## src/rtl/rgb_video_rx_if.sv

```systemverilog
// rtl/rgb_video_rx_if.sv - RGB video input bus plus forwarded pixel stream and status.
// Defining RGB_VIDEO_RX_SUM_EN adds the o_frame_sum member.
interface rgb_video_rx_if;
    logic        i_HS;
    logic        i_VS;
    logic        i_DE;
    logic [7:0]  i_Red;
    logic [7:0]  i_Green;
    logic [7:0]  i_Blue;
    logic        o_pix_valid;
    logic [7:0]  o_Red;
    logic [7:0]  o_Green;
    logic [7:0]  o_Blue;
    logic [15:0] o_col;
    logic [15:0] o_row;
    logic        o_sof;
    logic        o_eol;
    logic        o_eof;
    logic        o_locked;
    logic        o_err_h;
    logic        o_err_v;
`ifdef RGB_VIDEO_RX_SUM_EN
    logic [23:0] o_frame_sum;
`endif

    modport master (
        output i_HS, i_VS, i_DE, i_Red, i_Green, i_Blue,
`ifdef RGB_VIDEO_RX_SUM_EN
        input  o_frame_sum,
`endif
        input  o_pix_valid, o_Red, o_Green, o_Blue, o_col, o_row,
        input  o_sof, o_eol, o_eof, o_locked, o_err_h, o_err_v
    );

    modport slave (
        input  i_HS, i_VS, i_DE, i_Red, i_Green, i_Blue,
`ifdef RGB_VIDEO_RX_SUM_EN
        output o_frame_sum,
`endif
        output o_pix_valid, o_Red, o_Green, o_Blue, o_col, o_row,
        output o_sof, o_eol, o_eof, o_locked, o_err_h, o_err_v
    );
endinterface

```

## src/rtl/rgb_video_rx.sv

```systemverilog
// rtl/rgb_video_rx.sv - DE-driven RGB frame receiver: geometry check, pixel coordinates, lock tracking.
// Optional RGB_VIDEO_RX_SUM_EN adds a per-frame R+G+B checksum output.
module rgb_video_rx #(
    parameter int H_ACTIVE    = 800,
    parameter int V_ACTIVE    = 480,
    parameter int LOCK_FRAMES = 2
) (
    input logic           i_clk,
    input logic           i_rst_n,
    rgb_video_rx_if.slave vid
);
    localparam logic [15:0] H_N    = 16'(H_ACTIVE);
    localparam logic [15:0] H_LAST = 16'(H_ACTIVE - 1);
    localparam logic [15:0] V_LAST = 16'(V_ACTIVE - 1);
    localparam logic [15:0] LOCK_N = 16'(LOCK_FRAMES);

    typedef enum logic [2:0] {SEEK, VBLANK, LINE, HGAP, DRAIN} state_t;

    state_t state_q, state_d;

    logic       unused_hs_q;
    logic       vs_q, de_q, vs_p_q, de_p_q;
    logic [7:0] r_q, g_q, b_q;

    logic [15:0] col_q, col_d, row_q, row_d;
    logic        ovf_q, ovf_d;
    logic [15:0] cnt_q, cnt_d;
    logic        frame_err_q, frame_err_d;

    logic        pv_q, pv_d;
    logic [7:0]  pr_q, pr_d, pg_q, pg_d, pb_q, pb_d;
    logic [15:0] pcol_q, pcol_d, prow_q, prow_d;
    logic        psof_q, psof_d, peol_q, peol_d, peof_q, peof_d;
    logic        perr_h_q, perr_h_d, perr_v_q, perr_v_d;

    logic vs_fall, de_rise, de_fall;
    logic take, fwd, err_h, err_v, any_err;

    assign vs_fall = vs_p_q & ~vs_q;
    assign de_rise = de_q & ~de_p_q;
    assign de_fall = de_p_q & ~de_q;

    // Input registers plus one-cycle-old copies for edge detection.
    always_ff @(posedge i_clk or negedge i_rst_n) begin
        if (!i_rst_n) begin
            unused_hs_q <= 1'b0;
            vs_q        <= 1'b0;
            de_q        <= 1'b0;
            vs_p_q      <= 1'b0;
            de_p_q      <= 1'b0;
            r_q         <= 8'd0;
            g_q         <= 8'd0;
            b_q         <= 8'd0;
        end else begin
            unused_hs_q <= vid.i_HS;
            vs_q        <= vid.i_VS;
            de_q        <= vid.i_DE;
            vs_p_q      <= vs_q;
            de_p_q      <= de_q;
            r_q         <= vid.i_Red;
            g_q         <= vid.i_Green;
            b_q         <= vid.i_Blue;
        end
    end

    always_ff @(posedge i_clk or negedge i_rst_n) begin
        if (!i_rst_n) begin
            state_q     <= SEEK;
            col_q       <= 16'd0;
            row_q       <= 16'd0;
            ovf_q       <= 1'b0;
            cnt_q       <= 16'd0;
            frame_err_q <= 1'b0;
        end else begin
            state_q     <= state_d;
            col_q       <= col_d;
            row_q       <= row_d;
            ovf_q       <= ovf_d;
            cnt_q       <= cnt_d;
            frame_err_q <= frame_err_d;
        end
    end

    // A VS fall always wins over DE edges; col is already 0 whenever a line starts.
    always_comb begin
        state_d = state_q;
        col_d   = col_q;
        row_d   = row_q;
        ovf_d   = ovf_q;
        take    = 1'b0;
        err_h   = 1'b0;
        err_v   = 1'b0;
        case (state_q)
            SEEK: begin
                if (vs_fall) begin
                    state_d = VBLANK;
                    col_d   = 16'd0;
                    row_d   = 16'd0;
                    ovf_d   = 1'b0;
                end
            end
            VBLANK, HGAP: begin
                if (vs_fall) begin
                    err_v   = 1'b1;
                    state_d = VBLANK;
                    col_d   = 16'd0;
                    row_d   = 16'd0;
                    ovf_d   = 1'b0;
                end else if (de_rise) begin
                    state_d = LINE;
                    take    = 1'b1;
                end
            end
            LINE: begin
                if (vs_fall) begin
                    err_v   = 1'b1;
                    state_d = VBLANK;
                    col_d   = 16'd0;
                    row_d   = 16'd0;
                    ovf_d   = 1'b0;
                end else if (de_fall) begin
                    err_h   = (col_q != H_N) || ovf_q;
                    row_d   = row_q + 16'd1;
                    col_d   = 16'd0;
                    ovf_d   = 1'b0;
                    state_d = (row_q == V_LAST) ? DRAIN : HGAP;
                end else if (de_q) begin
                    take = 1'b1;
                end
            end
            DRAIN: begin
                if (vs_fall) begin
                    state_d = VBLANK;
                    col_d   = 16'd0;
                    row_d   = 16'd0;
                    ovf_d   = 1'b0;
                end else if (de_rise) begin
                    err_v = 1'b1;
                end
            end
            default: state_d = SEEK;
        endcase
        fwd = take && (col_q < H_N);
        if (take) begin
            if (fwd) begin
                col_d = col_q + 16'd1;
            end else begin
                col_d = H_N;
                ovf_d = 1'b1;
            end
        end
    end

    always_comb begin
        any_err     = err_h | err_v;
        frame_err_d = vs_fall ? 1'b0 : (frame_err_q | any_err);
        cnt_d       = cnt_q;
        if (any_err) begin
            cnt_d = 16'd0;
        end else if (vs_fall && state_q == DRAIN && !frame_err_q && cnt_q < LOCK_N) begin
            cnt_d = cnt_q + 16'd1;
        end
        pv_d     = fwd;
        pr_d     = fwd ? r_q : pr_q;
        pg_d     = fwd ? g_q : pg_q;
        pb_d     = fwd ? b_q : pb_q;
        pcol_d   = fwd ? col_q : pcol_q;
        prow_d   = fwd ? row_q : prow_q;
        psof_d   = fwd && col_q == 16'd0 && row_q == 16'd0;
        peol_d   = fwd && col_q == H_LAST;
        peof_d   = fwd && col_q == H_LAST && row_q == V_LAST;
        perr_h_d = err_h;
        perr_v_d = err_v;
    end

    always_ff @(posedge i_clk or negedge i_rst_n) begin
        if (!i_rst_n) begin
            pv_q     <= 1'b0;
            pr_q     <= 8'd0;
            pg_q     <= 8'd0;
            pb_q     <= 8'd0;
            pcol_q   <= 16'd0;
            prow_q   <= 16'd0;
            psof_q   <= 1'b0;
            peol_q   <= 1'b0;
            peof_q   <= 1'b0;
            perr_h_q <= 1'b0;
            perr_v_q <= 1'b0;
        end else begin
            pv_q     <= pv_d;
            pr_q     <= pr_d;
            pg_q     <= pg_d;
            pb_q     <= pb_d;
            pcol_q   <= pcol_d;
            prow_q   <= prow_d;
            psof_q   <= psof_d;
            peol_q   <= peol_d;
            peof_q   <= peof_d;
            perr_h_q <= perr_h_d;
            perr_v_q <= perr_v_d;
        end
    end

    // Output stage: pixel at edge N+2; lock follows the counter by one cycle.
    always_ff @(posedge i_clk or negedge i_rst_n) begin
        if (!i_rst_n) begin
            vid.o_pix_valid <= 1'b0;
            vid.o_Red       <= 8'd0;
            vid.o_Green     <= 8'd0;
            vid.o_Blue      <= 8'd0;
            vid.o_col       <= 16'd0;
            vid.o_row       <= 16'd0;
            vid.o_sof       <= 1'b0;
            vid.o_eol       <= 1'b0;
            vid.o_eof       <= 1'b0;
            vid.o_locked    <= 1'b0;
            vid.o_err_h     <= 1'b0;
            vid.o_err_v     <= 1'b0;
        end else begin
            vid.o_pix_valid <= pv_q;
            vid.o_Red       <= pr_q;
            vid.o_Green     <= pg_q;
            vid.o_Blue      <= pb_q;
            vid.o_col       <= pcol_q;
            vid.o_row       <= prow_q;
            vid.o_sof       <= psof_q;
            vid.o_eol       <= peol_q;
            vid.o_eof       <= peof_q;
            vid.o_locked    <= (cnt_q == LOCK_N);
            vid.o_err_h     <= perr_h_q;
            vid.o_err_v     <= perr_v_q;
        end
    end

`ifdef RGB_VIDEO_RX_SUM_EN
    logic [23:0] acc_q, acc_d;
    logic [9:0]  psum;

    // By the output edge of the eof pixel, acc_q already includes that pixel.
    always_comb begin
        psum  = {2'b00, r_q} + {2'b00, g_q} + {2'b00, b_q};
        acc_d = acc_q;
        if (vs_fall) begin
            acc_d = 24'd0;
        end else if (fwd) begin
            acc_d = acc_q + {14'd0, psum};
        end
    end

    always_ff @(posedge i_clk or negedge i_rst_n) begin
        if (!i_rst_n) begin
            acc_q           <= 24'd0;
            vid.o_frame_sum <= 24'd0;
        end else begin
            acc_q <= acc_d;
            if (pv_q && peof_q) begin
                vid.o_frame_sum <= acc_q;
            end
        end
    end
`endif
endmodule

```

## src/flat_wrapper.sv

```systemverilog
// flat-port wrapper written by rule: the top's interface ports become plain ports
module rgb_video_rx_flat 
#(
    parameter int H_ACTIVE    = 800,
    parameter int V_ACTIVE    = 480,
    parameter int LOCK_FRAMES = 2
)
  (i_clk, i_rst_n, vid_i_HS, vid_i_VS, vid_i_DE, vid_i_Red, vid_i_Green, vid_i_Blue, vid_o_pix_valid, vid_o_Red, vid_o_Green, vid_o_Blue, vid_o_col, vid_o_row, vid_o_sof, vid_o_eol, vid_o_eof, vid_o_locked, vid_o_err_h, vid_o_err_v);
  rgb_video_rx_if vid_i ();
  input logic i_clk;
  input logic i_rst_n;
  input wire logic [$bits(vid_i.i_HS)-1:0] vid_i_HS;
  input wire logic [$bits(vid_i.i_VS)-1:0] vid_i_VS;
  input wire logic [$bits(vid_i.i_DE)-1:0] vid_i_DE;
  input wire logic [$bits(vid_i.i_Red)-1:0] vid_i_Red;
  input wire logic [$bits(vid_i.i_Green)-1:0] vid_i_Green;
  input wire logic [$bits(vid_i.i_Blue)-1:0] vid_i_Blue;
  output wire logic [$bits(vid_i.o_pix_valid)-1:0] vid_o_pix_valid;
  output wire logic [$bits(vid_i.o_Red)-1:0] vid_o_Red;
  output wire logic [$bits(vid_i.o_Green)-1:0] vid_o_Green;
  output wire logic [$bits(vid_i.o_Blue)-1:0] vid_o_Blue;
  output wire logic [$bits(vid_i.o_col)-1:0] vid_o_col;
  output wire logic [$bits(vid_i.o_row)-1:0] vid_o_row;
  output wire logic [$bits(vid_i.o_sof)-1:0] vid_o_sof;
  output wire logic [$bits(vid_i.o_eol)-1:0] vid_o_eol;
  output wire logic [$bits(vid_i.o_eof)-1:0] vid_o_eof;
  output wire logic [$bits(vid_i.o_locked)-1:0] vid_o_locked;
  output wire logic [$bits(vid_i.o_err_h)-1:0] vid_o_err_h;
  output wire logic [$bits(vid_i.o_err_v)-1:0] vid_o_err_v;
  assign vid_i.i_HS = vid_i_HS;
  assign vid_i.i_VS = vid_i_VS;
  assign vid_i.i_DE = vid_i_DE;
  assign vid_i.i_Red = vid_i_Red;
  assign vid_i.i_Green = vid_i_Green;
  assign vid_i.i_Blue = vid_i_Blue;
  assign vid_o_pix_valid = vid_i.o_pix_valid;
  assign vid_o_Red = vid_i.o_Red;
  assign vid_o_Green = vid_i.o_Green;
  assign vid_o_Blue = vid_i.o_Blue;
  assign vid_o_col = vid_i.o_col;
  assign vid_o_row = vid_i.o_row;
  assign vid_o_sof = vid_i.o_sof;
  assign vid_o_eol = vid_i.o_eol;
  assign vid_o_eof = vid_i.o_eof;
  assign vid_o_locked = vid_i.o_locked;
  assign vid_o_err_h = vid_i.o_err_h;
  assign vid_o_err_v = vid_i.o_err_v;
  rgb_video_rx #(.H_ACTIVE(H_ACTIVE), .V_ACTIVE(V_ACTIVE), .LOCK_FRAMES(LOCK_FRAMES)) u_core (.i_clk(i_clk), .i_rst_n(i_rst_n), .vid(vid_i));
endmodule
```

## config.mk

```make
export PLATFORM = ihp-sg13g2
export DESIGN_NAME = rgb_video_rx_flat
export DESIGN_NICKNAME = d
export VERILOG_FILES = /design/src/rtl/rgb_video_rx_if.sv /design/src/rtl/rgb_video_rx.sv /design/src/flat_wrapper.sv
export SDC_FILE = /design/constraint.sdc
export NUM_CORES = 1
export LEC_CHECK = 0
export ABC_AREA = 0
export ABC_CLOCK_PERIOD_IN_PS = 1600
export BUFFER_PORTS_ARGS = -buffer_cell sg13g2_buf_2
export CORE_ASPECT_RATIO = 0.8
export CORE_MARGIN = 24
export CORE_UTILIZATION = 35
export CTS_CLUSTER_SIZE = 7
export DETAILED_ROUTE_END_ITERATION = 10
export REMOVE_ABC_BUFFERS = 1
export SETUP_SLACK_MARGIN = 0.3
export SYNTH_ARGS = -nofsm -noshare
export SYNTH_HDL_FRONTEND = slang
export SYNTH_SLANG_ARGS = --single-unit
```

## constraint.sdc

```tcl
create_clock -name i_clk -period 1.6 [get_ports i_clk]
set_input_delay 0.16 -clock i_clk [delete_from_list [all_inputs] [get_ports i_clk]]
set_output_delay 0.16 -clock i_clk [all_outputs]
set_load 0.02 [all_outputs]
```

======== Word-level counts from Yosys, hierarchy flattened ========
Index checks and enable logic that the tools add are counted.
storage, ports and cells
  flip-flop bits (word level) ............. 206
  bits in latches ......................... 0
  RAM bits ................................ 0
  ROM bits ................................ 0
  input port bits ......................... 29
  memories ................................ 0
operators by class
  add/subtract/negate cells ............... 3
  multiply operators ...................... 0
  div/mod/pow operators ................... 0
  order comparisons ....................... 2
  eq/ne operators ......................... 14
  shifts and indexed selects .............. 0
  multiplexer cells ....................... 36
  bitwise gates (word level) .............. 8
  reductions and logical operators ........ 23
operators by type and width
  cell                   number
  $mux 16                9
  $pmux 16 s2            2
  $add 16x1->16 const B  3
  $logic_not 16->1       2
  $mux 3                 6
  $eq 16x10->1 const B   1
  $eq 16x2->1 const B    1
  $eq 16x9->1 const B    1
  $lt 16x10->1 const B   1
  $lt 16x2->1 const B    1
  $ne 16x10->1 const B   1
  $mux 1                 15
  $ne 3x1->1 const B     3
  $pmux 3 s3             1
  $reduce_and 3->1       3
  $logic_and 1x1->1      8
  $eq 3x2->1 const B     2
  $pmux 1 s2             3
  $ne 2x1->1 const B     2
  $ne 4x1->1 const B     1
  $reduce_bool 2->1      2
  $reduce_or 2->1        2
  $reduce_or 4->1        1
  $and 1x1->1            3
  other kinds (9)        12

======== Logic depth before layout (Yosys ltp) ========
Gate-level depths: netlist of the first run.
  depth in word-level cells ............... 8
  gate-level depth with buffers ........... 8

======== Worst setup path after synthesis of the first run ========
OpenSTA, ideal clock, no wires.
  path type ............................... register to register
  from .................................... reg u_core.state_q[0]
  to ...................................... reg u_core.prow_q[9]
  setup time .............................. 0.122 ns
  data arrival time ....................... 1.031 ns
  required time ........................... 1.478 ns
  setup slack ............................. 0.447 ns
  stages on the path, launching flop included .. 8
  buffers on the path ..................... 3
  period minus slack after synthesis ...... 1.153 ns
  cell sequence ........................... dfrbpq_1 > buf_8 > nand2b_2 > a221oi_1 > and3_1 > buf_8 > buf_8 > mux2_1
on the way
  longest elaborated chain between the ends .. 4
  elaborated cells between the ends (all ways) .. 6
  those cells by class .................... 3 x eq/ne; 1 x mux; 2 x reduce/logical
ends and longest elaborated chain
  what                                             line                 RTL
  start, declared                                  rgb_video_rx.sv:19   state_t state_q, state_d;
  start signal, assigned                           rgb_video_rx.sv:75   state_q <= state_d;
  $eq 3x1->1 / $eq 3x2->1 (equally long branches)  rgb_video_rx.sv:93   case (state_q)
  $reduce_or 2->1                                  rgb_video_rx.sv:93
  $pmux 1 s2 *                                     rgb_video_rx.sv:93
  $logic_and 1x1->1 *                              rgb_video_rx.sv:143  fwd = take && (col_q < H_N);
  end signal, assigned                             rgb_video_rx.sv:195  prow_q <= prow_d;
  end, declared                                    rgb_video_rx.sv:32   logic [15:0] pcol_q, pcol_d, prow_q, prow_d;
Every way passes the cells marked *; elsewhere a longest branch is shown, timed or not.
A chain may end at the register's enable or synchronous reset.

======== Final worst setup path of the first run ========
  from .................................... reg u_core.state_q[0]
  to ...................................... reg u_core.pr_q[6]
on the way
  longest elaborated chain between the ends .. 4
  elaborated cells between the ends (all ways) .. 6
  those cells by class .................... 3 x eq/ne; 1 x mux; 2 x reduce/logical
ends and longest elaborated chain
  what                                             line                 RTL
  $eq 3x1->1 / $eq 3x2->1 (equally long branches)  rgb_video_rx.sv:93
  $reduce_or 2->1                                  rgb_video_rx.sv:93
  $pmux 1 s2 *                                     rgb_video_rx.sv:93
  $logic_and 1x1->1 *                              rgb_video_rx.sv:143
  end signal, assigned                             rgb_video_rx.sv:191  pr_q <= pr_d;
  end, declared                                    rgb_video_rx.sv:31   logic [7:0] pr_q, pr_d, pg_q, pg_d, pb_q, pb_d;
Marks and branches as above.

==> impl_metrics.ini, run 1 <==
[run_status]
status = complete, but fails checks
failed_checks = max-fanout violations

[setup_path]
rr_worst_depth = 6
worstPathArrival_ps = 1500
r2r_end = u_core.pr_q[6]
slowest_stage = and3_2
cp_cell_sequence = nand2b_1 > a221oi_1 > and3_2 > buf_16 > buf_4 > mux2_1
critPathKind = reg -> reg
cp_slowest_stage_delay_ps = 240
r2r_slack_ps = 350
regToRegStartpoint = u_core.state_q[0]
worstPathRequired_ps = 1850
path_max_fanout = 8
cp-end-kind = flip-flop
startpoint_type = flip-flop

[route]
vias = 4420
drt_pass1_iterations = 5
drt_iter0_drc = 222
wl_metal2_um = 11000
viasPerCell = 6.18
wl_um = 20700
drc_errors = 0
wl_per_cell_um = 29.0
antenna_left = 0
dr_wl_metal3_um = 9230
wl_metal4_um = 432

[synthesis]
ys_types = 33
synth_ff_type = dfrbpq_1
ys_seq_elements = 188
synth.cell_area_um2 = 12600
ys_warn_count = 1
synth.avg_cell_area_um2 = 25.9
synthesis.instances = 486
synth-seq-area-share_pct = 73.1

[layout]
finalNetCount = 742
area_growth_pct = 26.7
diodes = 0
drive_above_1_share_pct = 25.7

[global_routing]
grt_max_degree = 17
grt.overflow.total = 0
grt_pass1_vias = 4732
grt_pass1_wl_um = 32600
antenna_found_initial = 0
grt.total_usage_pct = 4.89

[place]
post-dp-hpwl_um = 14600
io_buffers = 84
place.gp.congestion = 0.526

[worst_hold_path]
hold_class = in -> async

[die]
nWellTaps = 0
core-area_um2 = 35200
die_w_um = 260
initial_utilization_pct = 35.8
rows = 44
die_area_um2 = 56600
die_h_um = 218
io_pins = 92

[sta]
skew_ps = 4.36
rsz0062_at_grt = yes
whs_ps = 155
hold_violations = 0
max_freq_mhz = 799
tightest_slew_ps = 279
setup_viol = 0
slew-limit-headroom_pct = 88.9
fin_setup_tns_ps = 0
drv_slew = 0
drv_fanout = 1
finalCriticalPeriod_ps = 1250
period_share_pct = 78.2

[clock_tree]
worstSkewPairLatency_ps = 370
cts_buffer_depth = 3
clkTransAtPathRegs_ps = 30
cts_max_level = 5
clkSinkCount = 188
numCtsBuffers = 49
cts_tree = built
cts_root_buf = buf_8

[power_and_ir_drop]
p_leak_nw = 1330
ir_drop_mv = 6.48
p_per_area_nw_per_um2 = 787

[job]
drv_cap = 0
## routing by layer
layer	track usage [%]	share of wire [%]
Metal2	11.9	53
Metal3	8.02	44
Metal4	0.0228	2.1
Metal5	0	0.14
## per-stage QoR
stage | setup WS (ps) | cell area, µm² | utilization [%] | power, W | instances
final | 348 | 16000 | 45.3 | 0.0126 | 715
after global placement | 151 | 13600 | 38.5 | 0.00809 | 616
after CTS | 280 | 15600 | 44.4 | 0.0126 | 706
after detailed placement | -63.5 | 13600 | 38.5 | 0.00812 | 617
after global routing | 256 | 16000 | 45.3 | 0.0129 | 715
after floorplan | -407 | 12300 | - | 0.00769 | 465
## worst max-delay path by stage
stage	startpoint	end	slack [ps]	depth (start not counted)
3_5_place_dp	u_core.state_q[0]	u_core.prow_q[4]	-60	7
5_1_grt	u_core.state_q[0]	u_core.prow_q[8]	260	7
6_report	u_core.state_q[0]	u_core.pr_q[6]	350	6
2_1_floorplan	u_core.state_q[0]	u_core.col_q[6]	-410	5
3_3_place_gp	u_core.state_q[0]	u_core.pg_q[2]	150	6
4_1_cts	u_core.state_q[0]	u_core.prow_q[7]	280	7
## cell families after synthesis
kind of cell | synth area share, %
compound gates | 5.00
simple gates | 10.3
buf+inv | 3.67
mux | 7.06
other cells | 0.0576
flops | 73.1
xor+xnor | 0.807
## worst max-delay path: cells and delay by family (launching register included)
| kind | cells | cell delay [ps] |
|---|---|---|
| simple gates | 2 | 350 |
| buf+inv | 2 | 240 |
| flops | 1 | 210 |
| mux | 1 | 170 |
| compound gates | 1 | 160 |
## synth_stat cells, types with 4 or more instances
cell      count  area share (%)
dfrbpq_1    188              73
nor2b_1       5            0.36
or2_1         4            0.29
a21o_1        6            0.61
a221oi_1      4            0.46
or3_1         8            0.81
nand4_1       9            0.78
nand3_1       9            0.65
o21ai_1      25             1.8
a21oi_1      26             1.9
buf_2         5            0.36
nand2b_1      7            0.50
nor3_1        7            0.50
and4_1        5            0.58
nand2_1      16            0.92
mux2_1       49             7.1
xnor2_1       4            0.46
nor2_1       18             1.0
inv_1        16            0.69
nor4_1       10            0.86
buf_8        10             1.9
and2_1       28             2.0
buf_1         9            0.52
## cells in the final DEF, fill, tap and decap left out, types with 3 or more instances in the layout
master,count
nand3_1,9
dfrbpq_1,176
mux2_1,49
buf_1,63
o21ai_1,25
a22oi_1,3
buf_8,39
nand4_1,9
buf_16,19
tielo,6
xor2_1,3
inv_1,20
and2_1,26
nor3_1,6
buf_2,92
a221oi_1,4
xnor2_1,4
buf_4,7
nand2b_1,6
nor4_1,8
dfrbpq_2,12
nand2_1,16
a21o_1,5
dlygate4sd3_1,26
and4_1,5
nor2b_1,3
a21oi_1,24
or3_1,8
nor2_1,18
or2_1,4
## power breakdown
part,switching (W),internal (W),total [W]
logic,0.000485,0.000480,0.000965
registers,0.000144,0.00708,0.00723
clock network,0.00139,0.00297,0.00436
## sequential cells by signal (all words and copies together), names as in the netlist, 3 cells and up
register            flops
u_core.b_q              8
u_core.cnt_q           16
u_core.col_q           10
u_core.g_q              8
u_core.pb_q             8
u_core.pcol_q          10
u_core.pg_q             8
u_core.pr_q             8
u_core.prow_q          16
u_core.r_q              8
u_core.row_q           16
u_core.state_q          3
u_core.vid.o_Blue       8
u_core.vid.o_Green      8
u_core.vid.o_Red        8
u_core.vid.o_col       10
u_core.vid.o_row       16
## cell type report
class | instances | area [µm²]
Tie cell | 6 | 43.5
Timing Repair Buffer | 197 | 2100
Inverter | 16 | 87.1
Fill cell | 1963 | 19300
Multi-Input combinational cell | 255 | 2970
Sequential cell | 188 | 9230
Clock buffer | 49 | 1500
Clock inverter | 4 | 21.8
## what timing repair did
action | in CTS | in global routing
gates resized for setup | 12 | 43
pin swaps | 7 | 7
hold endpoints to repair | 26 | 0
hold buffers | 26 | 0
setup buffers | 10 | 9
setup endpoints to repair | 73 | 86
Power figures use the tool's default switching activity.
==> inputs of run 2 (changes only) <==
--- a/config.mk
+++ b/config.mk
@@ -5,8 +5,8 @@
 export SDC_FILE = /design/constraint.sdc
 export NUM_CORES = 1
 export LEC_CHECK = 0
-export ABC_AREA = 0
-export ABC_CLOCK_PERIOD_IN_PS = 1600
+export ABC_AREA = 1
+export ABC_CLOCK_PERIOD_IN_PS = 1200
 export BUFFER_PORTS_ARGS = -buffer_cell sg13g2_buf_2
 export CORE_ASPECT_RATIO = 0.8
 export CORE_MARGIN = 24
==> constraint.sdc (replaced) <==
create_clock -name i_clk -period 1.2 [get_ports i_clk]
set_input_delay 0.12 -clock i_clk [delete_from_list [all_inputs] [get_ports i_clk]]
set_output_delay 0.12 -clock i_clk [all_outputs]
set_load 0.02 [all_outputs]
==> impl_metrics.ini, run 2 <==
[route]
drc_errors = 0
vias = 4705
viasPerCell = 5.70
wl_um = 22100
wl_per_cell_um = 26.8
wl_metal4_um = 684
dr_wl_metal3_um = 9080
drt_iter0_drc = 209
drt_pass1_iterations = 4
antenna_left = 0
wl_metal2_um = 12400

[place]
post-dp-hpwl_um = 15100
io_buffers = 84
place.gp.congestion = 0.513

[layout]
area_growth_pct = 42.9
finalNetCount = 852
diodes = 0
final_common_cell = dfrbpq_1
drive_above_1_share_pct = 34.8
layout_common_cells = dfrbpq_1 (182), buf_1 (107), buf_2 (106)

[worst_hold_path]
hold_class = in -> async

[setup_path]
crit_family = simple AND/OR/NAND/NOR gates
worstPathRequired_ps = 1440
cp_slowest_stage_delay_ps = 170
path_max_fanout = 3
cp_cell_sequence = nor2b_2 > nor2_2 > o21ai_1 > buf_1 > buf_1 > buf_2 > nor2_1 > nor3_2 > buf_2 > nand2_2 > o21ai_1 > a21oi_1
worstPathArrival_ps = 1510
slowest_stage = dfrbpq_1
cp-end-kind = flip-flop
regToRegStartpoint = u_core.vs_p_q
path_buf_inv = 4
critPathKind = reg -> reg
startpoint_type = flip-flop
startpoint = u_core.vs_p_q

[synthesis]
ys_seq_elements = 188
synth-seq-area-share_pct = 75.9
synthesis.instances = 515
yosysMostFrequentCell = dfrbpq_1
synth.cell_area_um2 = 12100
ys_types = 26
ys_warn_count = 1
synth_commonest_cells = dfrbpq_1 (188), inv_1 (56), nor2_1 (48)
yosys-top-cells-area = dfrbpq_1 (76%), mux2_1 (4.2%), nor2_1 (2.9%), nand2_1 (2.8%), o21ai_1 (2.8%)
synth.top_cell.area_share_pct = 75.9
synth_top_cell_by_area = dfrbpq_1
synth.avg_cell_area_um2 = 23.6
synth_ff_type = dfrbpq_1

[clock_tree]
cts_max_level = 5
worstSkewPairLatency_ps = 370
clkSinkCount = 188
clkTransAtPathRegs_ps = 30
cts_root_buf = buf_8
cts_tree = built
numCtsBuffers = 49
cts_buffer_depth = 3

[die]
core-area_um2 = 33800
nWellTaps = 0
die_h_um = 215
rows = 43
io_pins = 92
die_w_um = 256
die_area_um2 = 54900
initial_utilization_pct = 35.9

[power_and_ir_drop]
p_total_w = 0.0197
p_leak_nw = 1190
p_per_area_nw_per_um2 = 1140
ir_drop_mv = 17.6

[run_status]
status = complete, but fails checks
failed_checks = max-fanout violations, negative setup slack

[sta]
final.setup.worst_slack_ps = -64.9
drv_slew = 0
tightest_slew_ps = 241
setup_viol = 66
skew_ps = 7.27
fin_setup_tns_ps = -2150
rsz0062_at_grt = yes
hold_violations = 0
max_freq_mhz = 791
period_share_pct = 105
drv_fanout = 1
finalCriticalPeriod_ps = 1260
slew-limit-headroom_pct = 90.4

[job]
drv_cap = 0

[global_routing]
grt_pass1_wl_um = 33900
grt.overflow.total = 0
grt_max_degree = 17
grt_pass1_vias = 4934
grt.total_usage_pct = 5.33
antenna_found_initial = 0
## run 2: cell count changes after synthesis, moves of 10 or more
| cell | previous run | this run |
|---|---|---|
| mux2_1 | 49 | 28 |
| nand2_1 | 16 | 47 |
| buf_8 | 10 | 0 |
| nor2_1 | 18 | 48 |
| and2_1 | 28 | 2 |
| a21oi_1 | 26 | 14 |
| inv_1 | 16 | 56 |
| o21ai_1 | 25 | 37 |
| nor3_1 | 7 | 19 |
## run 2: path summary, 6_finish.rpt
check	end	slack, ps	depth (start not counted)
min reg2reg	u_core.vid.o_eof	190	0
max	u_core.col_q[2]	-60	12
min	u_core.g_q[2]	150	2
max reg2reg	u_core.col_q[2]	-60	12
max in group asynchronous	u_core.psof_q	580	4
min in group i_clk	u_core.vid.o_eof	190	0
## run 2: metrics by stage
step	instances	hold slack [ps]	area, µm²	setup slack (ps)	util, %
2_1_floorplan	503	152	12000	-1250	-
3_3_place_gp	697	187	13700	-41.1	40.7
3_5_place_dp	699	186	13800	-145	40.7
4_1_cts	812	132	16900	-57.2	50.0
5_1_grt	825	130	17300	-210	51.3
6_report	825	145	17300	-64.9	51.3
## run 2: layer usage
metal,global-route usage [%],share of wire (%)
Metal5,0,0
Metal4,0.0401,3.1
Metal3,8.27,41
Metal2,13.6,56
## run 2: cell families after synthesis
group / after synthesis / synth area share [%]
multiplexers: 28 / 4.19
AO/OA/AOI/OAI: 56 / 4.31
other: 1 / 0.0598
AND/OR/NAND/NOR: 166 / 11.5
XOR/XNOR: 2 / 0.239
buffers and inverters: 74 / 3.74
flip-flops: 188 / 75.9
## run 2: layout make-up
type                    instances  area (µm²)
fillers                      1768       16500
inverters                      57         365
clock inverters                 4        21.8
tie cells                       6        43.5
multi-input cells             252        2850
clock buffers                  49        1500
flip-flops and latches        188        9220
repair buffers                269        3330
## run 2: power by group
part	internal, W	switching (W)
registers	0.0101	0.000282
logic	0.00194	0.00157
clock network	0.00396	0.00186
## run 2: timing repair
item,CTS,global route
gates resized for setup,127,48
setup endpoints to repair,102,103
endpoints found under the hold margin,26,0
hold buffers,26,0
pin swaps,29,20
setup buffers,34,13
==> inputs of run 3 (changes only) <==
==> constraint.sdc (replaced) <==
create_clock -name i_clk -period 1.2 [get_ports i_clk]
set_input_delay 0.06 -clock i_clk [delete_from_list [all_inputs] [get_ports i_clk]]
set_output_delay 0.06 -clock i_clk [all_outputs]
set_load 0.02 [all_outputs]
==> impl_metrics.ini, run 3 (synthesis gave the netlist of run 2 again) <==
[run_status]
status = complete, but fails checks
failed_checks = max-fanout violations, negative setup slack

[layout]
multi_input_area_um2 = 2830
drive_above_1_share_pct = 34.3
layout_common_cells = dfrbpq_1 (178), buf_2 (111), buf_1 (104)
fin_util_pct = 49.4
area_growth_pct = 37.5
fillers = 1780
instances_no_fill = 820
final_common_cell = dfrbpq_1
finalNetCount = 847
diodes = 0
seqCellArea_um2 = 9230

[clock_tree]
numCtsBuffers = 49
cts_buffer_depth = 3
cts_tree = built
worstSkewPairLatency_ps = 370
cts_max_level = 5
clkTransAtPathRegs_ps = 30
cts_root_buf = buf_8
clkSinkCount = 188

[route]
wl_per_cell_um = 26.9
viasPerCell = 5.66
vias = 4645
antenna_left = 0
drc_errors = 0
drt_iter0_drc = 174
drt_pass1_iterations = 4
wl_um = 22100

[global_routing]
top_usage_layer = Metal2
grt.total_usage_pct = 5.22
antenna_found_initial = 0
grt_max_degree = 17
grt_use_metal2_pct = 13.3
grt_util_metal3_pct = 8.02
grt_pass1_vias = 4815
grt.overflow.total = 0
grt_use_metal4_pct = 0.160
grt_pass1_wl_um = 33300

[power_and_ir_drop]
p_leak_nw = 1210
p_per_area_nw_per_um2 = 1140
ir_drop_mv = 28.3
seqPwrFrac_pct = 54.6
p_total_w = 0.0190
swShare_pct = 18.9
power.switching_w = 0.00359
clock_power_share_pct = 30.8
share_comb_of_total_power_pct = 14.6
p_int_w = 0.0154

[worst_hold_path]
hold_class = in -> reg
hold_path.startpoint = vid_i_Red[7]
hold_end = u_core.r_q[7]
whs_path_depth = 2

[setup_path]
slowest_stage = dfrbpq_1
worstPathRequired_ps = 1440
worstPathArrival_ps = 1510
startpoint_type = flip-flop
r2r_end = u_core.row_q[12]
r2r_slack_ps = -70
cp_cell_sequence = nor2b_2 > nor2_2 > o21ai_1 > nand3b_1 > buf_4 > nor3_2 > nand3_1 > buf_4 > nor2_2 > nor2_1 > nor3_2
rr_worst_depth = 11
regToRegStartpoint = u_core.vs_p_q
critPathKind = reg -> reg
cp_slowest_stage_delay_ps = 170
path_max_fanout = 4
cp-end-kind = flip-flop

[sta]
drv_fanout = 1
skew_ps = 5.40
max_freq_mhz = 789
setup_viol = 61
rsz0062_at_grt = yes
whs_ps = 153
hold_violations = 0
drv_slew = 0
period_share_pct = 106
slew-limit-headroom_pct = 90.9
finalCriticalPeriod_ps = 1270
tightest_slew_ps = 229
final.setup.worst_slack_ps = -68.0

[die]
die_w_um = 256
initial_utilization_pct = 35.9
die_h_um = 215
core-area_um2 = 33800
nWellTaps = 0
io_pins = 92
rows = 43
die_area_um2 = 54900

[place]
io_buffers = 84
place.gp.congestion = 0.511
dp_cells = 699
detailedPlace.worstSlack_ps = -74.8
post-dp-hpwl_um = 14800

[job]
drv_cap = 0
run 3: changes by cell type in the layout (fill, tap and decap cells not counted), moves of 4 or more:
cell / previous run / this run
dfrbpq_1: 182 / 178
nand2_2: 26 / 12
buf_16: 37 / 18
dfrbpq_2: 6 / 10
nand2_1: 21 / 35
nor3_2: 13 / 17
buf_2: 106 / 111
buf_4: 0 / 8
nor3_1: 9 / 5
run 3: cell type report:
class | instances | share of cell area (%)
clock buffers | 49 | 9.01
flip-flops and latches | 188 | 55.3
repair buffers | 264 | 16.1
clock inverters | 4 | 0.130
multi-input cells | 252 | 17.0
tie cells | 6 | 0.261
inverters | 57 | 2.16
run 3: timing repair:
item                                   4_1_cts  5_1_grt
pin swaps                                   20       22
setup buffers                               25       16
endpoints found under the hold margin       27        0
setup endpoints to repair                  102      103
resized for setup                           90       38
hold buffers                                27        0
run 3: how the worst max path moves through the flow:
stage,depth (start not counted),from,to
global route,11,u_core.vs_p_q,u_core.row_q[12]
global placement,8,u_core.col_q[1],u_core.cnt_q[0]
CTS,10,u_core.vs_p_q,u_core.row_q[11]
floorplan,8,u_core.state_q[2],u_core.col_q[4]
detailed placement,10,u_core.state_q[2],u_core.cnt_q[13]
finish,11,u_core.vs_p_q,u_core.row_q[12]
run 3: routing by layer:
layer	up-vias	share of wire (%)	wire length [µm]
Metal4	0	2.8	617
Metal5	-	0	0
Metal1	2449	-	-
Metal3	104	41	9120
Metal2	2092	56	12300
run 3: worst max-delay path: cells and delay by family (launching register included):
kind,cells,cell delay [ps]
buffers and inverters,2,200
DFF,1,170
AOI/OAI and AO/OA,1,60
and+or+nand+nor,8,710
run 3: power by group through the flow:
| stage | clock network, W | logic (W) | registers (W) |
|---|---|---|---|
| final | 0.00585 | 0.00277 | 0.0104 |
| after global routing | 0.00616 | 0.00299 | 0.0104 |
| after CTS | 0.00593 | 0.00268 | 0.0103 |
| after detailed placement | 0 | 0.00226 | 0.0104 |
| after global placement | 0 | 0.00222 | 0.0104 |
| after floorplan | 0 | 0.000911 | 0.0106 |
run 3: per-stage QoR:
stage,cell area [µm²],setup TNS (ps)
finish,16700,-1780
global placement,13800,-505
detailed placement,13800,-1930
global route,16700,-7890
floorplan,12000,-58660
CTS,16300,-120
